`config.mk`:
```
export PLATFORM = ihp-sg13g2
export DESIGN_NAME = i2s_receive
export DESIGN_NICKNAME = d
export VERILOG_FILES = /design/src/rtl/i2s_receive.sv
export SDC_FILE = /design/constraint.sdc
export NUM_CORES = 1
export LEC_CHECK = 0
export BUFFER_PORTS_ARGS = -buffer_cell sg13g2_buf_1
export CAP_MARGIN = 20
export CORE_UTILIZATION = 30
export DETAILED_ROUTE_END_ITERATION = 12
export PLACE_DENSITY_LB_ADDON = 0.05
export SETUP_SLACK_MARGIN = 0.15
export SYNTH_ARGS = -nofsm -noshare
export SYNTH_HDL_FRONTEND = slang
export SYNTH_SLANG_ARGS = --single-unit
```
`constraint.sdc`:
```
create_clock -name sck -period 1.5 [get_ports sck]
set_clock_uncertainty 0.1 [all_clocks]
set_input_delay 0.075 -clock sck [delete_from_list [all_inputs] [get_ports sck]]
set_output_delay 0.075 -clock sck [all_outputs]
set_load 0.03 [all_outputs]
```
`src/rtl/i2s_receive.sv`:
```
// Philips I2S slave receiver: deserialises MSB-first stereo words on sd
// into parallel left/right words, all in the sck domain.
module i2s_receive #(
    parameter int WIDTH = 32
) (
    input  logic             sck,
    input  logic             reset_n,
    input  logic             ws,
    input  logic             sd,
    output logic [WIDTH-1:0] data_left,
    output logic [WIDTH-1:0] data_right
);

    localparam int CW = $clog2(WIDTH + 1);

    logic             ws_r;
    logic             armed;
    logic             ws_edge;
    logic [WIDTH-1:0] shift;
    logic [WIDTH-1:0] word;
    logic [CW-1:0]    count;

    assign ws_edge = (ws != ws_r);

    // Current word including this cycle's sample; a saturated count drops it.
    always_comb begin
        word = shift;
        for (int i = 0; i < WIDTH; i++) begin
            if (count == CW'(WIDTH - 1 - i)) begin
                word[i] = sd;
            end
        end
    end

    always_ff @(posedge sck or negedge reset_n) begin
        if (!reset_n) begin
            ws_r       <= 1'b0;
            armed      <= 1'b0;
            shift      <= '0;
            count      <= '0;
            data_left  <= '0;
            data_right <= '0;
        end else begin
            ws_r <= ws;
            if (ws_edge) begin
                // The edge sample is the closing word's last bit.
                if (armed) begin
                    if (!ws_r) begin
                        data_left <= word;
                    end else begin
                        data_right <= word;
                    end
                end
                shift <= '0;
                count <= '0;
                armed <= 1'b1;
            end else begin
                shift <= word;
                if (count != CW'(WIDTH)) begin
                    count <= count + CW'(1);
                end
            end
        end
    end

endmodule

```
==> flow_metrics.env <==
export IMPL_coreArea_um2=25800
export IMPL_gp_congestion=0.471
export IMPL_start_kind="register"
export IMPL_antenna_cells=0
export IMPL_dr_wl_metal4_um=38
export IMPL_p_total_w=0.00666
export IMPL_start_util_pct=30.9
export IMPL_dr_wl_metal3_um=6640
export IMPL_vdd_drop_max_mv=5.34
export IMPL_taps=0
export IMPL_slew_headroom_pct=89.9
export IMPL_clkSinkCount=104
export IMPL_cts_root_buf="buf_8"
export IMPL_via_per_inst=5.86
export IMPL_holdCritPathClass="in -> reg"
export IMPL_arrival_ns=1.33
export IMPL_dieWidth_um=198
export IMPL_grt_pass1_wl_um=22200
export IMPL_power_leakage_nw=1080
export IMPL_crit_family="simple AND/OR/NAND/NOR gates"
export IMPL_cts_tree="built"
export IMPL_powerDensity_nw_per_um2=704
export IMPL_synthFlopType="dfrbpq_1"
export IMPL_hold_start="ws"
export IMPL_antenna_left=0
export IMPL_drive_above_1_share_pct=7.69
export IMPL_vias=2592
export IMPL_routedWlPerCell_um=32.2
export IMPL_fp_row_count=42
export IMPL_crit_chain="and2_1, buf_1, nand3_1, mux2_1, mux2_1"
export IMPL_grt_max_degree=17
export IMPL_drv_fanout=1
export IMPL_clk_latency_ns=0.31
export IMPL_die_y_um=198
export IMPL_outcome="finished, violations left"
export IMPL_clk_path_buf_depth=2
export IMPL_htreeDepth=4
export IMPL_r2r_start="count[2]$_DFFE_PN0P_"
export IMPL_grt_pass1_vias=3011
export IMPL_grt_usage_pct=5.16
export IMPL_syn_area_um2=7970
export IMPL_synthCells=316
export IMPL_drtIter0Drc=90
export IMPL_cpPeakStageDelay_ns=0.27
export IMPL_violations="max-fanout violations"
export IMPL_final_nets=440
export IMPL_crit_path_start="count[2]$_DFFE_PN0P_"
export IMPL_clk_pin_slew_ns=0.03
export IMPL_antenna_found_initial=0
export IMPL_cp_max_fo=8
export IMPL_crit_buf_inv=1
export IMPL_worst_pin_slew_ns=0.253
export IMPL_rsz0062_at_grt="false"
export IMPL_grt_ovfl_total=0
export IMPL_hold_viol_final=0
export IMPL_wl_um=14200
export IMPL_maxSlewViolCount=0
export IMPL_ys_seq_elements=104
export IMPL_firstDrtPassIters=3
export IMPL_ys_seq_area_share_pct=63.9
export IMPL_crit_slowest_cell="dfrbpq_1"
export IMPL_syn_num_nets=320
export IMPL_setup_tns_ns=0
export IMPL_ys_warn_count=1
export IMPL_port_buffers=67
export IMPL_area_growth_pct=18.7
export IMPL_fin_crit_sh_pct=83.2
export IMPL_achievable_frequency_ghz=0.801
export IMPL_hpwlAfterDp_um=10800
export IMPL_die_area_um2=39200
export IMPL_io_pins=68
export IMPL_crit_type="reg -> reg"
export IMPL_drc_errors=0
export IMPL_finalSetupViolCount=0
export IMPL_min_period_ns=1.25
export IMPL_metal2Wirelength_um=7550
export IMPL_ys_types=19
export IMPL_cpMostUsedCell="mux2_1"
export IMPL_syn_area_per_cell_um2=25.2
export IMPL_drv_cap=0
export IMPL_crit_path_end_kind="register"
export IMPL_cp_required_ns=1.58
export IMPL_cts_buffers=17
[Yosys cell counts (2+ instances only)]
| cell type | count | share of area [%] |
|---|---|---|
| mux2_1 | 96 | 22 |
| buf_8 | 4 | 1.2 |
| nor2b_2 | 5 | 0.80 |
| dfrbpq_1 | 104 | 64 |
| xnor2_1 | 4 | 0.73 |
| nand3_1 | 32 | 3.6 |
| nand3b_1 | 2 | 0.32 |
| nor2_2 | 3 | 0.41 |
| nand2b_1 | 2 | 0.23 |
| and2_1 | 38 | 4.3 |
| buf_2 | 2 | 0.23 |
| nand2_1 | 2 | 0.18 |
| buf_1 | 16 | 1.5 |
[worst reg2reg max path, stage by stage, from the launching register on]
cell and delay, ns:
dfrbpq_1 0.27, and2_1 0.21, buf_1 0.14, nand3_1 0.11
mux2_1 0.18, mux2_1 0.13
[area by class of cell]
| cell class | instances | area (um2) |
|---|---|---|
| Clock inverter | 8 | 43.5 |
| Inverter | 1 | 5.44 |
| Fill cell | 1590 | 16400 |
| Sequential cell | 104 | 5090 |
| Timing Repair Buffer | 123 | 927 |
| Multi-Input combinational cell | 189 | 2640 |
| Clock buffer | 17 | 749 |
[routing by layer]
layer / vias up / GRT usage [%] / part of all wire [%]
Metal5: - / 0 / 0
Metal4: 0 / 0 / 0.27
Metal1: 1430 / - / -
Metal2: 1158 / 12.4 / 53
Metal3: 4 / 8.64 / 47
[report_power, final]
group	total [W]	internal (W)	switching (W)
combinational	0.000367	0.000144	0.000223
sequential	0.00388	0.00385	0.0000288
clock	0.00242	0.00161	0.000803
total	0.00666	0.00561	0.00106
[registers in the layout, summed over array words and instances, names as in the netlist]
register / cells
data_right: 32
armed: 1
count: 6
data_left: 32
ws_r: 1
shift: 32
[kinds of logic after synthesis]
family	Yosys count	share of synthesized area, %
flip-flops	104	63.9
multiplexers	96	21.8
AND/OR/NAND/NOR	86	10.2
buffers and inverters	23	2.94
XOR/XNOR	5	0.910
AO/OA/AOI/OAI	2	0.228
[worst paths after layout]
| path | end | slack [ns] | depth (start not counted) |
|---|---|---|---|
| worst max register to register | data_left[17]$_DFFE_PN0P_ | 0.25 | 5 |
| max in group asynchronous | shift[13]$_DFF_PN0_ | 0.50 | 4 |
| worst max-delay path | data_left[17]$_DFFE_PN0P_ | 0.25 | 5 |
| min in group asynchronous | shift[27]$_DFF_PN0_ | 0.31 | 2 |
| worst min register to register | armed$_DFFE_PN0P_ | 0.21 | 1 |
| worst min-delay path | ws_r$_DFF_PN0_ | 0.17 | 2 |
[what timing repair did]
action,4_1_cts,5_1_grt
setup buffers,0,0
hold buffers,2,0
endpoints found under the hold margin,3,0
resized for setup,0,0
[per-stage QoR]
stage          std cells  util [%]  cell area, um2  hold slack, ns  worst slack (ns)
2_1_floorplan        316         -            7970         0.00723             0.434
3_3_place_gp         415      33.4            8640           0.104             0.244
3_5_place_dp         415      33.4            8640           0.108             0.235
4_1_cts              442      36.6            9460           0.156             0.221
5_1_grt              442      36.6            9460           0.164             0.176
6_report             442      36.6            9460           0.174             0.252
[placed cells by master, fill, tap and decap left out]
| cell | instances |
|---|---|
| a21oi_1 | 1 |
| and2_1 | 38 |
| buf_1 | 112 |
| buf_16 | 16 |
| buf_2 | 9 |
| buf_8 | 1 |
| dfrbpq_1 | 104 |
| dlygate4sd3_1 | 2 |
| inv_1 | 9 |
| mux2_1 | 96 |
| nand2_1 | 2 |
| nand2b_1 | 2 |
| nand3_1 | 32 |
| nand3b_1 | 2 |
| nand4_1 | 1 |
| nor2_2 | 3 |
| nor2b_2 | 5 |
| nor4_1 | 1 |
| o21ai_1 | 1 |
| xnor2_1 | 4 |
| xor2_1 | 1 |
Note: power is estimated with default switching activity, not from simulation.
